The PDK used here is IHP SG13G2 with a modified .lib file: the timing, capacitance and power values were changed, while the .lef, .gds and wire RC files are unchanged. All results below are for the modified .lib, and differ from what the original PDK gives.

--- config.mk ---
export PLATFORM = ihp-sg13g2
export DESIGN_NAME = led_7seg_mux
export DESIGN_NICKNAME = d
export VERILOG_FILES = /design/src/rtl/led_7seg_mux.sv
export SDC_FILE = /design/constraint.sdc
export NUM_CORES = 1
export LEC_CHECK = 0
export ABC_AREA = 0
export ABC_CLOCK_PERIOD_IN_PS = 1700
export BUFFER_PORTS_ARGS = -buffer_cell sg13g2_buf_2
export CELL_PAD_IN_SITES_DETAIL_PLACEMENT = 0
export CELL_PAD_IN_SITES_GLOBAL_PLACEMENT = 1
export CORE_UTILIZATION = 52
export DETAILED_ROUTE_END_ITERATION = 16
export GPL_TIMING_DRIVEN = 1
export LIB_FILES = /design/modified/sg13g2_stdcell_typ_1p20V_25C.lib
export PLACE_DENSITY_LB_ADDON = 0.3
export SLEW_MARGIN = 20
export SYNTH_ARGS = -nofsm -noshare
export SYNTH_HDL_FRONTEND = slang
export SYNTH_SLANG_ARGS = --single-unit
--- constraint.sdc ---
create_clock -name clock -period 1.7 [get_ports clock]
set_input_delay 0.34 -clock clock [delete_from_list [all_inputs] [get_ports clock]]
set_output_delay 0.34 -clock clock [all_outputs]
set_load 0.005 [all_outputs]
--- src/rtl/led_7seg_mux.sv ---
// rtl/led_7seg_mux.sv - multiplexed common-anode seven-segment driver with frame-synchronous double buffering
// Optional build macro: LED_7SEG_LZS_EN (leading-zero suppression on the active buffer).
module led_7seg_mux #(
  parameter int NUM_DIGITS   = 4,
  parameter int REFRESH_DIV  = 50000,
  parameter int BLANK_CYCLES = 500
) (
  input  logic                      clock,
  input  logic                      clear,
  input  logic                      load,
  input  logic [4*NUM_DIGITS-1:0]   data,
  input  logic [NUM_DIGITS-1:0]     dp,
  input  logic [NUM_DIGITS-1:0]     blank,
  output logic [NUM_DIGITS-1:0]     enable,
  output logic [6:0]                segs,
  output logic                      decimal,
  output logic                      frame_done
);

  localparam int CW = $clog2(REFRESH_DIV);
  localparam int IW = $clog2(NUM_DIGITS);

  logic [CW-1:0]           cnt_q, cnt_d;
  logic [IW-1:0]           idx_q, idx_d;
  logic [4*NUM_DIGITS-1:0] pend_data_q, act_data_q;
  logic [NUM_DIGITS-1:0]   pend_dp_q, act_dp_q;
  logic [NUM_DIGITS-1:0]   pend_blank_q, act_blank_q;
  logic [NUM_DIGITS-1:0]   enable_d;
  logic [6:0]              segs_d;
  logic                    decimal_d;
  logic                    tick, commit;
  logic [NUM_DIGITS-1:0]   eff_blank;

  // Active-low {g,f,e,d,c,b,a} pattern for one hex nibble.
  function automatic logic [6:0] hex_decode(input logic [3:0] n);
    case (n)
      4'h0: hex_decode = 7'b1000000;
      4'h1: hex_decode = 7'b1111001;
      4'h2: hex_decode = 7'b0100100;
      4'h3: hex_decode = 7'b0110000;
      4'h4: hex_decode = 7'b0011001;
      4'h5: hex_decode = 7'b0010010;
      4'h6: hex_decode = 7'b0000010;
      4'h7: hex_decode = 7'b1111000;
      4'h8: hex_decode = 7'b0000000;
      4'h9: hex_decode = 7'b0010000;
      4'hA: hex_decode = 7'b0001000;
      4'hB: hex_decode = 7'b0000011;
      4'hC: hex_decode = 7'b1000110;
      4'hD: hex_decode = 7'b0100001;
      4'hE: hex_decode = 7'b0000110;
      default: hex_decode = 7'b0001110;
    endcase
  endfunction

  // Slot prescaler and digit index; a tick on the last digit closes the frame.
  always_comb begin
    tick   = (cnt_q == CW'(REFRESH_DIV - 1));
    commit = tick && (idx_q == IW'(NUM_DIGITS - 1));
    cnt_d  = tick ? '0 : cnt_q + 1'b1;
    idx_d  = idx_q;
    if (tick) idx_d = commit ? '0 : idx_q + 1'b1;
  end

`ifdef LED_7SEG_LZS_EN
  // Suppress a zero digit while every digit above it is zero or blanked; digit 0 always shows.
  always_comb begin
    logic hi_clear;
    logic zero;
    eff_blank = act_blank_q;
    hi_clear  = 1'b1;
    zero      = 1'b0;
    for (int i = NUM_DIGITS - 1; i >= 1; i--) begin
      zero = (act_data_q[4*i +: 4] == 4'h0) && !act_dp_q[i];
      if (zero && hi_clear) eff_blank[i] = 1'b1;
      hi_clear = hi_clear && (zero || act_blank_q[i]);
    end
  end
`else
  // Only the explicit blank request hides a digit.
  always_comb begin
    eff_blank = act_blank_q;
  end
`endif

  // Next display outputs from the current slot position and active buffer.
  always_comb begin
    enable_d  = '1;
    segs_d    = 7'b1111111;
    decimal_d = 1'b1;
    if (!((cnt_q < CW'(BLANK_CYCLES)) || eff_blank[idx_q])) begin
      enable_d  = ~(NUM_DIGITS'(1) << idx_q);
      segs_d    = hex_decode(act_data_q[{idx_q, 2'b00} +: 4]);
      decimal_d = ~act_dp_q[idx_q];
    end
  end

  // State, double buffers and registered pins; commit sees pending before any same-edge load.
  always_ff @(posedge clock) begin
    if (!clear) begin
      cnt_q        <= '0;
      idx_q        <= '0;
      pend_data_q  <= '0;
      pend_dp_q    <= '0;
      pend_blank_q <= '0;
      act_data_q   <= '0;
      act_dp_q     <= '0;
      act_blank_q  <= '0;
      enable       <= '1;
      segs         <= 7'b1111111;
      decimal      <= 1'b1;
      frame_done   <= 1'b0;
    end else begin
      cnt_q      <= cnt_d;
      idx_q      <= idx_d;
      enable     <= enable_d;
      segs       <= segs_d;
      decimal    <= decimal_d;
      frame_done <= commit;
      if (commit) begin
        act_data_q  <= pend_data_q;
        act_dp_q    <= pend_dp_q;
        act_blank_q <= pend_blank_q;
      end
      if (load) begin
        pend_data_q  <= data;
        pend_dp_q    <= dp;
        pend_blank_q <= blank;
      end
    end
  end

endmodule

--- ihp-sg13g2_excerpts/config.mk ---
# Excerpt of ihp-sg13g2/config.mk
# The design's config.mk overrides what is set with ?=.
export DONT_USE_CELLS += \
sg13g2_lgcp_1 \
sg13g2_sighold \
sg13g2_slgcp_1 \
sg13g2_dfrbp_2
export CORE_MARGIN ?= 17.5
export PLACE_DENSITY ?= 0.65
export MIN_ROUTING_LAYER    ?= Metal2
export MAX_ROUTING_LAYER    ?= Metal5
--- ihp-sg13g2_excerpts/tech.lef ---
# Excerpt of ihp-sg13g2/lef/sg13g2_tech.lef
LAYER Metal2
  TYPE ROUTING ;
  DIRECTION VERTICAL ;
  PITCH 0.48 ;
  WIDTH 0.20 ;
END Metal2
LAYER Metal3
  TYPE ROUTING ;
  DIRECTION HORIZONTAL ;
  PITCH 0.42 ;
  WIDTH 0.20 ;
END Metal3
LAYER Metal4
  TYPE ROUTING ;
  DIRECTION VERTICAL ;
  PITCH 0.48 ;
  WIDTH 0.20 ;
END Metal4
LAYER Metal5
  TYPE ROUTING ;
  DIRECTION HORIZONTAL ;
  PITCH 0.42 ;
  WIDTH 0.20 ;
END Metal5
# Excerpt of ihp-sg13g2/lef/sg13g2_stdcell.lef
SITE CoreSite
  CLASS CORE ;
  SIZE 0.48 BY 3.78 ;
END CoreSite
--- ihp-sg13g2_excerpts/setRC.tcl ---
# Excerpt of ihp-sg13g2/setRC.tcl
# Resistance in kohm and capacitance in pF, per um of wire. Final timing uses extracted values instead.
set_layer_rc -layer Metal2 -resistance 2.53519E-03 -capacitance 1.69121E-04
set_layer_rc -layer Metal3 -resistance 1.54329E-03 -capacitance 1.82832E-04
set_layer_rc -layer Metal4 -resistance 6.31424E-04 -capacitance 1.66454E-04
set_layer_rc -layer Metal5 -resistance 6.84051E-04 -capacitance 8.57431E-05
set_wire_rc -signal -resistance 2.07259E-03 -capacitance 1.73072E-04
set_wire_rc -clock -resistance 2.48603E-03 -capacitance 1.44812E-04
--- ihp-sg13g2_excerpts/modified/cells.lib ---
/* modified .lib: these are not the original PDK's values */
/* Excerpt of the modified library that the flow read. It holds, for a selection of cell families,
   the type with the most total area after synthesis. It also covers part of the worst setup path
   after synthesis. Some of that path's arcs have their delay table, with only the index points near
   the path's slews and loads. Where several tables fit an arc's edges, the slowest sets its delay;
   tables that set no delay on this path are left out. Further tables are examples, with their first
   few index points only. Everything else is left out. */
/* /design/modified/sg13g2_stdcell_typ_1p20V_25C.lib (modified) */
library (sg13g2_stdcell_typ_1p20V_25C) {
  delay_model : table_lookup;
  capacitive_load_unit (1,pf);
  leakage_power_unit : "1pW";
  time_unit : "1ns";
  voltage_unit : "1V";
  nom_voltage : 1.2;
  power_lut_template (POWER_7x7ds1) {
    variable_1 : input_transition_time;
    variable_2 : total_output_net_capacitance;
  }
  lu_table_template (TIMING_DELAY_7x7ds1) {
    variable_1 : input_net_transition;
    variable_2 : total_output_net_capacitance;
  }
  power_lut_template (passive_POWER_7x1ds1) {
    variable_1 : input_transition_time;
  }
  cell (sg13g2_a21oi_1) {
    area : 9.072;
    cell_leakage_power : 136.228;
    pin (Y) {
      direction : "output";
      function : "!((A1*A2)+B1)";
      max_capacitance : 0.3;
      timing () {
        related_pin : "A1";
        timing_sense : negative_unate;
        timing_type : combinational;
        cell_rise (TIMING_DELAY_7x7ds1) {
          index_1 ("0.0186, 0.0966, 0.174");
          index_2 ("0.001, 0.0234, 0.039");
          values ( \
            "0.0309607, 0.117944, 0.177366", \
            "0.0479475, 0.139367, 0.199069", \
            "0.0572462, 0.157378, 0.21784" \
          );
        }
      }
    }
    pin (A1) {
      direction : "input";
      capacitance : 0.00262211;
      rise_capacitance : 0.00259775;
      fall_capacitance : 0.00264647;
    }
    pin (A2) {
      direction : "input";
      capacitance : 0.00265306;
      rise_capacitance : 0.00269336;
      fall_capacitance : 0.00261275;
    }
    pin (B1) {
      direction : "input";
      capacitance : 0.00250411;
      rise_capacitance : 0.00256546;
      fall_capacitance : 0.00244278;
    }
  }
  cell (sg13g2_and2_1) {
    area : 9.072;
    cell_leakage_power : 144.491;
    pin (X) {
      direction : "output";
      function : "(A*B)";
      max_capacitance : 0.3;
      internal_power () {
        related_pin : "B";
        rise_power (POWER_7x7ds1) {
          index_1 ("0.0186, 0.0966, 0.174");
          index_2 ("0.001, 0.0234");
          values ( \
            "0.0110453, 0.0116142", \
            "0.0106969, 0.0112061", \
            "0.0106334, 0.0110579" \
          );
        }
      }
    }
    pin (A) {
      direction : "input";
      capacitance : 0.0031782;
      rise_capacitance : 0.00318046;
      fall_capacitance : 0.00317593;
    }
    pin (B) {
      direction : "input";
      capacitance : 0.00317015;
      rise_capacitance : 0.00323687;
      fall_capacitance : 0.00310343;
    }
  }
  cell (sg13g2_and4_1) {
    area : 14.5152;
    pin (X) {
      direction : "output";
      function : "(A*B*C*D)";
      max_capacitance : 0.3;
      timing () {
        related_pin : "D";
        timing_sense : positive_unate;
        timing_type : combinational;
        cell_rise (TIMING_DELAY_7x7ds1) {
          index_1 ("0.0186, 0.0966, 0.174");
          index_2 ("0.001, 0.0234");
          values ( \
            "0.0768179, 0.122383", \
            "0.0921905, 0.137966", \
            "0.103481, 0.149832" \
          );
        }
      }
    }
    pin (A) {
      direction : "input";
      capacitance : 0.00296221;
      rise_capacitance : 0.0029455;
      fall_capacitance : 0.00297893;
    }
    pin (B) {
      direction : "input";
      capacitance : 0.00311974;
      rise_capacitance : 0.00316282;
      fall_capacitance : 0.00307664;
    }
    pin (C) {
      direction : "input";
      capacitance : 0.00311399;
      rise_capacitance : 0.00316871;
      fall_capacitance : 0.00305926;
    }
    pin (D) {
      direction : "input";
      capacitance : 0.00312394;
      rise_capacitance : 0.00319046;
      fall_capacitance : 0.0030574;
    }
  }
  cell (sg13g2_buf_1) {
    area : 7.2576;
    cell_leakage_power : 76.1187;
    pin (X) {
      direction : "output";
      function : "A";
      max_capacitance : 0.3;
    }
    pin (A) {
      direction : "input";
      capacitance : 0.00205968;
      rise_capacitance : 0.00208638;
      fall_capacitance : 0.00203299;
    }
  }
  cell (sg13g2_buf_16) {
    area : 45.36;
    pin (X) {
      direction : "output";
      function : "A";
      max_capacitance : 4.8;
      timing () {
        related_pin : "A";
        timing_sense : positive_unate;
        timing_type : combinational;
        cell_rise (TIMING_DELAY_7x7ds1) {
          index_1 ("0.0186, 0.0966, 0.174");
          index_2 ("0.001, 0.3744");
          values ( \
            "0.0397384, 0.0922588", \
            "0.0664631, 0.119831", \
            "0.0837985, 0.138598" \
          );
        }
      }
    }
    pin (A) {
      direction : "input";
      capacitance : 0.0155154;
      rise_capacitance : 0.0157756;
      fall_capacitance : 0.0152552;
    }
  }
  cell (sg13g2_dfrbpq_1) {
    area : 48.9888;
    cell_leakage_power : 306.31;
    pin (Q) {
      direction : "output";
      function : "IQ";
      max_capacitance : 0.3;
      timing () {
        related_pin : "CLK";
        timing_sense : non_unate;
        timing_type : rising_edge;
        cell_rise (TIMING_DELAY_7x7ds1) {
          index_1 ("0.0186, 0.0966");
          index_2 ("0.001, 0.0234");
          values ( \
            "0.15006, 0.212694", \
            "0.186128, 0.249314" \
          );
        }
      }
    }
    pin (CLK) {
      direction : "input";
      capacitance : 0.00354519;
      rise_capacitance : 0.00380077;
      fall_capacitance : 0.00324701;
      internal_power () {
        rise_power (passive_POWER_7x1ds1) {
          index_1 ("0.0186, 0.0966");
          values ( \
            "0.0159074, 0.0153511" \
          );
        }
      }
    }
    pin (D) {
      direction : "input";
      capacitance : 0.00181711;
      rise_capacitance : 0.0018042;
      fall_capacitance : 0.00183004;
    }
    pin (RESET_B) {
      direction : "input";
      capacitance : 0.00651092;
      rise_capacitance : 0.00652364;
      fall_capacitance : 0.00650033;
    }
    ff (IQ,IQN) {
      clear : "RESET_B'";
      clocked_on : "CLK";
      next_state : "D";
    }
  }
  cell (sg13g2_inv_1) {
    area : 5.4432;
    cell_leakage_power : 69.3035;
    pin (Y) {
      direction : "output";
      function : "!(A)";
      max_capacitance : 0.3;
      timing () {
        related_pin : "A";
        timing_sense : negative_unate;
        timing_type : combinational;
        cell_rise (TIMING_DELAY_7x7ds1) {
          index_1 ("0.0186, 0.0966");
          index_2 ("0.001, 0.0234");
          values ( \
            "0.0121332, 0.0500892", \
            "0.0235017, 0.0751536" \
          );
        }
      }
    }
    pin (A) {
      direction : "input";
      capacitance : 0.00364166;
      rise_capacitance : 0.00370738;
      fall_capacitance : 0.00357595;
    }
  }
  cell (sg13g2_mux2_1) {
    area : 18.144;
    cell_leakage_power : 317.777;
    pin (X) {
      direction : "output";
      function : "(!S*A0)+(S*A1)";
      max_capacitance : 0.3;
      timing () {
        related_pin : "S";
        timing_sense : negative_unate;
        timing_type : combinational;
        when : "(A0 * !A1)";
        cell_fall (TIMING_DELAY_7x7ds1) {
          index_1 ("0.0186, 0.0966");
          index_2 ("0.001, 0.0234");
          values ( \
            "0.0873224, 0.128951", \
            "0.108355, 0.149938" \
          );
        }
      }
      internal_power () {
        related_pin : "S";
        rise_power (POWER_7x7ds1) {
          index_1 ("0.0186, 0.0966");
          index_2 ("0.001, 0.0234, 0.039");
          values ( \
            "0.00726142, 0.0075659, 0.0075879", \
            "0.00718834, 0.00747738, 0.0075241" \
          );
        }
      }
    }
    pin (A0) {
      direction : "input";
      capacitance : 0.0025303;
      rise_capacitance : 0.00256894;
      fall_capacitance : 0.00249165;
    }
    pin (A1) {
      direction : "input";
      capacitance : 0.002625;
      rise_capacitance : 0.00266348;
      fall_capacitance : 0.00258651;
    }
    pin (S) {
      direction : "input";
      capacitance : 0.00459578;
      rise_capacitance : 0.0046379;
      fall_capacitance : 0.00455367;
    }
  }
  cell (sg13g2_nand2b_1) {
    area : 9.072;
    cell_leakage_power : 160.772;
    pin (Y) {
      direction : "output";
      function : "!(!A_N*B)";
      max_capacitance : 0.3;
    }
    pin (A_N) {
      direction : "input";
      capacitance : 0.00242155;
      rise_capacitance : 0.00245387;
      fall_capacitance : 0.00238924;
    }
    pin (B) {
      direction : "input";
      capacitance : 0.0032674;
      rise_capacitance : 0.00339521;
      fall_capacitance : 0.0031396;
    }
  }
  cell (sg13g2_nand4_1) {
    area : 10.8864;
    pin (Y) {
      direction : "output";
      function : "!(A*B*C*D)";
      max_capacitance : 0.3;
      timing () {
        related_pin : "C";
        timing_sense : negative_unate;
        timing_type : combinational;
        cell_fall (TIMING_DELAY_7x7ds1) {
          index_1 ("0.0186, 0.0966");
          index_2 ("0.001, 0.0234");
          values ( \
            "0.053849, 0.174838", \
            "0.0712912, 0.195229" \
          );
        }
      }
    }
    pin (A) {
      direction : "input";
      capacitance : 0.00310071;
      rise_capacitance : 0.00313467;
      fall_capacitance : 0.00306675;
    }
    pin (B) {
      direction : "input";
      capacitance : 0.00325117;
      rise_capacitance : 0.00335554;
      fall_capacitance : 0.00314679;
    }
    pin (C) {
      direction : "input";
      capacitance : 0.0032714;
      rise_capacitance : 0.00338949;
      fall_capacitance : 0.0031533;
    }
    pin (D) {
      direction : "input";
      capacitance : 0.00323929;
      rise_capacitance : 0.00337097;
      fall_capacitance : 0.00310761;
    }
  }
  cell (sg13g2_nor2_1) {
    area : 7.2576;
    cell_leakage_power : 65.5096;
    pin (Y) {
      direction : "output";
      function : "!(A+B)";
      max_capacitance : 0.3;
    }
    pin (A) {
      direction : "input";
      capacitance : 0.00322312;
      rise_capacitance : 0.00319291;
      fall_capacitance : 0.00325333;
    }
    pin (B) {
      direction : "input";
      capacitance : 0.0030942;
      rise_capacitance : 0.00317234;
      fall_capacitance : 0.00301606;
    }
  }
  cell (sg13g2_nor4_2) {
    area : 21.7728;
    pin (Y) {
      direction : "output";
      function : "!(A+B+C+D)";
      max_capacitance : 0.6;
      timing () {
        related_pin : "B";
        timing_sense : negative_unate;
        timing_type : combinational;
        cell_rise (TIMING_DELAY_7x7ds1) {
          index_1 ("0.0186, 0.0966, 0.174");
          index_2 ("0.001, 0.0468");
          values ( \
            "0.0755454, 0.270658", \
            "0.0935581, 0.289615", \
            "0.105282, 0.304691" \
          );
        }
      }
    }
    pin (A) {
      direction : "input";
      capacitance : 0.00610441;
      rise_capacitance : 0.00603389;
      fall_capacitance : 0.00617492;
    }
    pin (B) {
      direction : "input";
      capacitance : 0.00606019;
      rise_capacitance : 0.0060418;
      fall_capacitance : 0.00607857;
    }
    pin (C) {
      direction : "input";
      capacitance : 0.00601238;
      rise_capacitance : 0.00604216;
      fall_capacitance : 0.00598261;
    }
    pin (D) {
      direction : "input";
      capacitance : 0.00586601;
      rise_capacitance : 0.0060618;
      fall_capacitance : 0.00567022;
    }
  }
  cell (sg13g2_o21ai_1) {
    area : 9.072;
    cell_leakage_power : 102.578;
    pin (Y) {
      direction : "output";
      function : "!((A1+A2)*B1)";
      max_capacitance : 0.3;
      timing () {
        related_pin : "A1";
        timing_sense : negative_unate;
        timing_type : combinational;
        cell_rise (TIMING_DELAY_7x7ds1) {
          index_1 ("0.0186, 0.0966");
          index_2 ("0.001, 0.0234");
          values ( \
            "0.0401049, 0.134176", \
            "0.057209, 0.153619" \
          );
        }
      }
    }
    pin (A1) {
      direction : "input";
      capacitance : 0.00330412;
      rise_capacitance : 0.0033949;
      fall_capacitance : 0.00321334;
    }
    pin (A2) {
      direction : "input";
      capacitance : 0.00327379;
      rise_capacitance : 0.00345699;
      fall_capacitance : 0.00309059;
    }
    pin (B1) {
      direction : "input";
      capacitance : 0.00314544;
      rise_capacitance : 0.00323363;
      fall_capacitance : 0.00305725;
    }
  }
  cell (sg13g2_or4_1) {
    area : 14.5152;
    cell_leakage_power : 80.6709;
    pin (X) {
      direction : "output";
      function : "(A+B+C+D)";
      max_capacitance : 0.3;
      timing () {
        related_pin : "A";
        timing_sense : positive_unate;
        timing_type : combinational;
        cell_rise (TIMING_DELAY_7x7ds1) {
          index_1 ("0.0186, 0.0966");
          index_2 ("0.001, 0.0234, 0.039");
          values ( \
            "0.0412055, 0.0836865, 0.110639", \
            "0.0674843, 0.109872, 0.136834" \
          );
        }
      }
    }
    pin (A) {
      direction : "input";
      capacitance : 0.00227731;
      rise_capacitance : 0.0022889;
      fall_capacitance : 0.00226572;
    }
    pin (B) {
      direction : "input";
      capacitance : 0.00219749;
      rise_capacitance : 0.00222838;
      fall_capacitance : 0.00216661;
    }
    pin (C) {
      direction : "input";
      capacitance : 0.00216866;
      rise_capacitance : 0.00221353;
      fall_capacitance : 0.00212381;
    }
    pin (D) {
      direction : "input";
      capacitance : 0.00209642;
      rise_capacitance : 0.00218818;
      fall_capacitance : 0.00200465;
    }
  }
  cell (sg13g2_tiehi) {
    area : 7.2576;
    cell_leakage_power : 60.9694;
    pin (L_HI) {
      direction : "output";
      function : "1";
    }
  }
  cell (sg13g2_xnor2_1) {
    area : 14.5152;
    cell_leakage_power : 220.087;
    pin (Y) {
      direction : "output";
      function : "!(A^B)";
      max_capacitance : 0.3;
      timing () {
        related_pin : "A";
        timing_sense : non_unate;
        timing_type : combinational;
        cell_rise (TIMING_DELAY_7x7ds1) {
          index_1 ("0.0186, 0.0966");
          index_2 ("0.001, 0.0234, 0.039");
          values ( \
            "0.0337256, 0.115577, 0.171335", \
            "0.0508014, 0.135521, 0.191505" \
          );
        }
      }
    }
    pin (A) {
      direction : "input";
      capacitance : 0.00489096;
      rise_capacitance : 0.00491983;
      fall_capacitance : 0.00486208;
    }
    pin (B) {
      direction : "input";
      capacitance : 0.00442683;
      rise_capacitance : 0.00444536;
      fall_capacitance : 0.0044083;
    }
  }
}
(results with the modified .lib)
The excerpt's cells in the synthesized netlist
{"cell_type": "dfrbpq_1", "n": 79, "total_area_um2": 3870.1}
{"cell_type": "and2_1", "n": 51, "total_area_um2": 462.7}
{"cell_type": "mux2_1", "n": 25, "total_area_um2": 453.6}
{"cell_type": "nand2b_1", "n": 31, "total_area_um2": 281.2}
{"cell_type": "a21oi_1", "n": 30, "total_area_um2": 272.2}
{"cell_type": "buf_1", "n": 18, "total_area_um2": 130.6}
{"cell_type": "nor2_1", "n": 16, "total_area_um2": 116.1}
{"cell_type": "xnor2_1", "n": 7, "total_area_um2": 101.6}
{"cell_type": "buf_16", "n": 2, "total_area_um2": 90.7}
{"cell_type": "o21ai_1", "n": 9, "total_area_um2": 81.6}
{"cell_type": "nand4_1", "n": 6, "total_area_um2": 65.3}
{"cell_type": "inv_1", "n": 7, "total_area_um2": 38.1}
{"cell_type": "and4_1", "n": 2, "total_area_um2": 29.0}
{"cell_type": "or4_1", "n": 2, "total_area_um2": 29.0}
{"cell_type": "nor4_2", "n": 1, "total_area_um2": 21.8}
{"cell_type": "tiehi", "n": 1, "total_area_um2": 7.3}
{"cell_type": "types not in the excerpt (18)", "n": 92, "total_area_um2": 1099.5}
{"cell_type": "total", "n": 379, "total_area_um2": 7150.6}

Slew, load and delay along the worst setup path after synthesis
Ideal clock, no wire load.
{"block": "synth_path_start", "path_type": "flip-flop to flip-flop", "launch_clk_at_ns": 0.0000}
{"cell_type": "dfrbpq_1", "arc": "CLK -> Q", "edge_in_out": "rise -> rise", "input_slew_ns": 0.0000, "load_pF": 0.0171, "arc_delay_ns": 0.1864}
{"cell_type": "nand4_1", "arc": "C -> Y", "edge_in_out": "rise -> fall", "input_slew_ns": 0.0758, "load_pF": 0.0157, "arc_delay_ns": 0.1476}
{"cell_type": "nor4_2", "arc": "B -> Y", "edge_in_out": "fall -> rise", "input_slew_ns": 0.1415, "load_pF": 0.0126, "arc_delay_ns": 0.1504}
{"cell_type": "and4_1", "arc": "D -> X", "edge_in_out": "rise -> rise", "input_slew_ns": 0.1218, "load_pF": 0.0079, "arc_delay_ns": 0.1101}
{"cell_type": "buf_8", "arc": "A -> X", "edge_in_out": "rise -> rise", "input_slew_ns": 0.0319, "load_pF": 0.0501, "arc_delay_ns": 0.0579}
{"cell_type": "buf_16", "arc": "A -> X", "edge_in_out": "rise -> rise", "input_slew_ns": 0.0274, "load_pF": 0.0464, "arc_delay_ns": 0.0492}
{"cell_type": "mux2_1", "arc": "S -> X", "edge_in_out": "rise -> fall", "input_slew_ns": 0.0184, "load_pF": 0.0018, "arc_delay_ns": 0.0888}
{"block": "synth_path_end", "arrival_time_ns": 0.7904, "required_time_ns": 1.5870, "setup_slack_ns": 0.7966}

(results with the modified .lib)
==> results.json <==
{
  "fin_crit_sh": 0.631,
  "clk_latency_ns": 0.22,
  "netlist_area_um2": 7150,
  "outcome": "finished, violations left",
  "seqPwrFrac": 0.737,
  "timing.max_cap.violations": 0,
  "internal-power_uw": 4360,
  "max_stage_delay_ns": 0.22,
  "nets": 549,
  "yosysSeqAreaShare": 0.541,
  "num_vias": 2727,
  "postCtsHoldBufs": 0,
  "syn_inst": 379,
  "cp_slowest_cell": "dfrbpq_1",
  "synth_top_area_share": 0.541,
  "cts_root_buffer": "buf_4",
  "grt_start_max_net_pins": 17,
  "crit_chain": "nand4_1 > nor4_2 > and4_1 > buf_1 > mux2_2",
  "final_area_um2": 8420,
  "p_leak_uw": 0.332,
  "die-area_um2": 23200,
  "setup_tns_ns": 0,
  "power_switching_uw": 587,
  "cts.path.max_buffers": 2,
  "violations": "max-fanout violations",
  "num_rows": 30,
  "viasPerCell": 5.23,
  "fin_crit_ns": 1.07,
  "path_max_fanout": 8,
  "setup_violations": 0,
  "rsz0062_at_grt": "false",
  "drt_wl_total_um": 9820,
  "portBuffers": 39,
  "route.detailed.wl_per_inst_um": 18.8,
  "grt_usage": 0.0625,
  "placed_area_um2": 8020,
  "drv_fanout": 1,
  "worstMarginPinSlew_ns": 0.287,
  "vdd_drop_max_uv": 6410,
  "power_frac_comb": 0.026,
  "tap_cells": 0,
  "numCtsBuffers": 17,
  "first_pass_iters": 4,
  "start_kind": "flop",
  "antenna_found_initial": 0,
  "synthFlopType": "dfrbpq_1",
  "drive_gt1_frac": 0.121,
  "cts.clk_slew.worst_paths_ns": 0.02,
  "synth_seq_cells": 79,
  "crit_family": "simple AND/OR/NAND/NOR gates",
  "synth_top_area_cell": "dfrbpq_1",
  "netSwitchingFraction": 0.119,
  "yosys.cell_types.count": 34,
  "start_util": 0.541,
  "drc": 0,
  "relSlewSlack": 0.885,
  "grt_pass1_wl_um": 16800,
  "postCtsSetupRepairBufs": 0,
  "fin_worst_skew_ns": 0.00605,
  "io_pins": 40,
  "maxSlewViolCount": 0,
  "gp_congestion": 0.486,
  "yosysWarnings": 1,
  "drt_iter0_drc": 169,
  "hpwl_um": 7660,
  "required_ns": 1.81,
  "grt_pass1_vias": 2905,
  "critical_path_buf_inv_count": 1,
  "cts_tree": "built",
  "worstSetupEndpointType": "flop",
  "cp.arrival_ns": 1.18,
  "die_w_um": 152,
  "core_um2": 13200,
  "hp-class": "input pin to flop",
  "syn2layout_area_growth_pct": 17.8,
  "antenna-diode-count": 0,
  "p_clk_frac": 0.238,
  "cts_sinks": 79,
  "final_hold_viol_count": 0,
  "critical_path_class": "flop to flop",
  "synth.area.top_cells": "dfrbpq_1, and2_1, mux2_1",
  "syn_avg_cell_area_um2": 18.9,
  "overflow": 0,
  "drtAntennaViolNets": 0,
  "fmax_mhz": 932,
  "h-tree-depth": 4,
  "power.density_nw_per_um2": 588,
  "cts_resized": 0,
  "die_y_um": 152
}
-- Yosys cell counts (all sizes together) (4+ instances only) --
cell type / count
mux4: 6
inv: 7
nand2: 33
buf: 24
mux2: 29
dfrbpq: 79
xor2: 5
nand3b: 5
nor4: 4
nand2b: 31
nor2: 16
o21ai: 9
xnor2: 7
and2: 51
a21oi: 31
nand4: 6
nand3: 14
-- registers in the layout, indices dropped and copies added (netlist names) --
signal        cells
enable            4
act_blank_q       4
frame_done        1
pend_data_q      16
act_dp_q          4
segs              7
decimal           1
pend_dp_q         4
pend_blank_q      4
cnt_q            16
act_data_q       16
idx_q             2
-- logic make-up after synthesis --
| kind of cell | after synthesis | share of synthesized area |
|---|---|---|
| AO/OA/AOI/OAI | 45 | 0.0612 |
| XOR/XNOR | 12 | 0.0244 |
| buffers and inverters | 31 | 0.0434 |
| flip-flops | 79 | 0.541 |
| multiplexers | 35 | 0.107 |
| other | 1 | 0.00101 |
| AND/OR/NAND/NOR | 176 | 0.222 |
-- layout by cell type, fill, tap and decap left out, drive strengths merged --
cell,count
a21o,2
a21oi,31
a221oi,3
and2,51
and3,1
and4,2
buf,87
dfrbpq,79
inv,8
mux2,29
mux4,6
nand2,33
nand2b,31
nand3,14
nand3b,5
nand4,6
nor2,16
nor2b,3
nor3,3
nor4,4
o21ai,9
or2,3
or3,2
or4,2
tiehi,79
xnor2,7
xor2,5
-- final timing paths --
path                                startpoint             end  slack (ns)  cells past startpoint
worst max register to register        cnt_q[0]   act_data_q[1]        0.63                      5
worst max-delay path                  cnt_q[0]   act_data_q[1]        0.63                      5
worst min-delay path                     dp[2]    pend_dp_q[2]        0.24                      3
worst min register to register  pend_data_q[3]  pend_data_q[3]        0.26                      2
-- worst reg2reg max path: cells and delay by family, from the launching register on --
family,cells,stage delay [ns]
buf+inv,1,0.14
flops,1,0.22
simple gates,3,0.48
mux,1,0.13
-- layer usage --
| metal | GRT usage | up-vias | routed length, µm | part of all wire |
|---|---|---|---|---|
| Metal2 | 0.157 | 1116 | 5300 | 0.54 |
| Metal4 | 0 | 2 | 206 | 0.021 |
| Metal5 | 0 | - | 19 | 0.0019 |
| Metal3 | 0.0998 | 48 | 4290 | 0.44 |
| Metal1 | - | 1561 | - | - |
-- stage by stage --
step                hold WS (ns)  utilization  instances  total power [µW]  setup WS [ns]
finish                     0.242        0.637        521              4950          0.627
detailed placement         0.254        0.607        503              3790          0.628
global placement           0.251        0.607        503              3790          0.645
CTS                        0.232        0.637        521              4980          0.625
global route               0.210        0.637        521              5070          0.537
floorplan                  0.242            -        457              3750          0.797
-- cell type report --
cell class              instances  area, µm²
inverters                       7       38.1
multi-input cells             268       2960
clock buffers                  17        392
tie cells                      79        573
flip-flops and latches         79       3870
repair buffers                 70        579
clock inverters                 1       5.44
fillers                       688       4810
-- power groups by stage --
stage          Combinational, µW  Sequential (µW)  Clock (µW)
2_1_floorplan               90.2             3660           0
6_report                     127             3640        1180
3_3_place_gp                 123             3670           0
3_5_place_dp                 125             3670           0
5_1_grt                      144             3650        1280
4_1_cts                      125             3640        1210
Power figures use the tool's default switching activity.
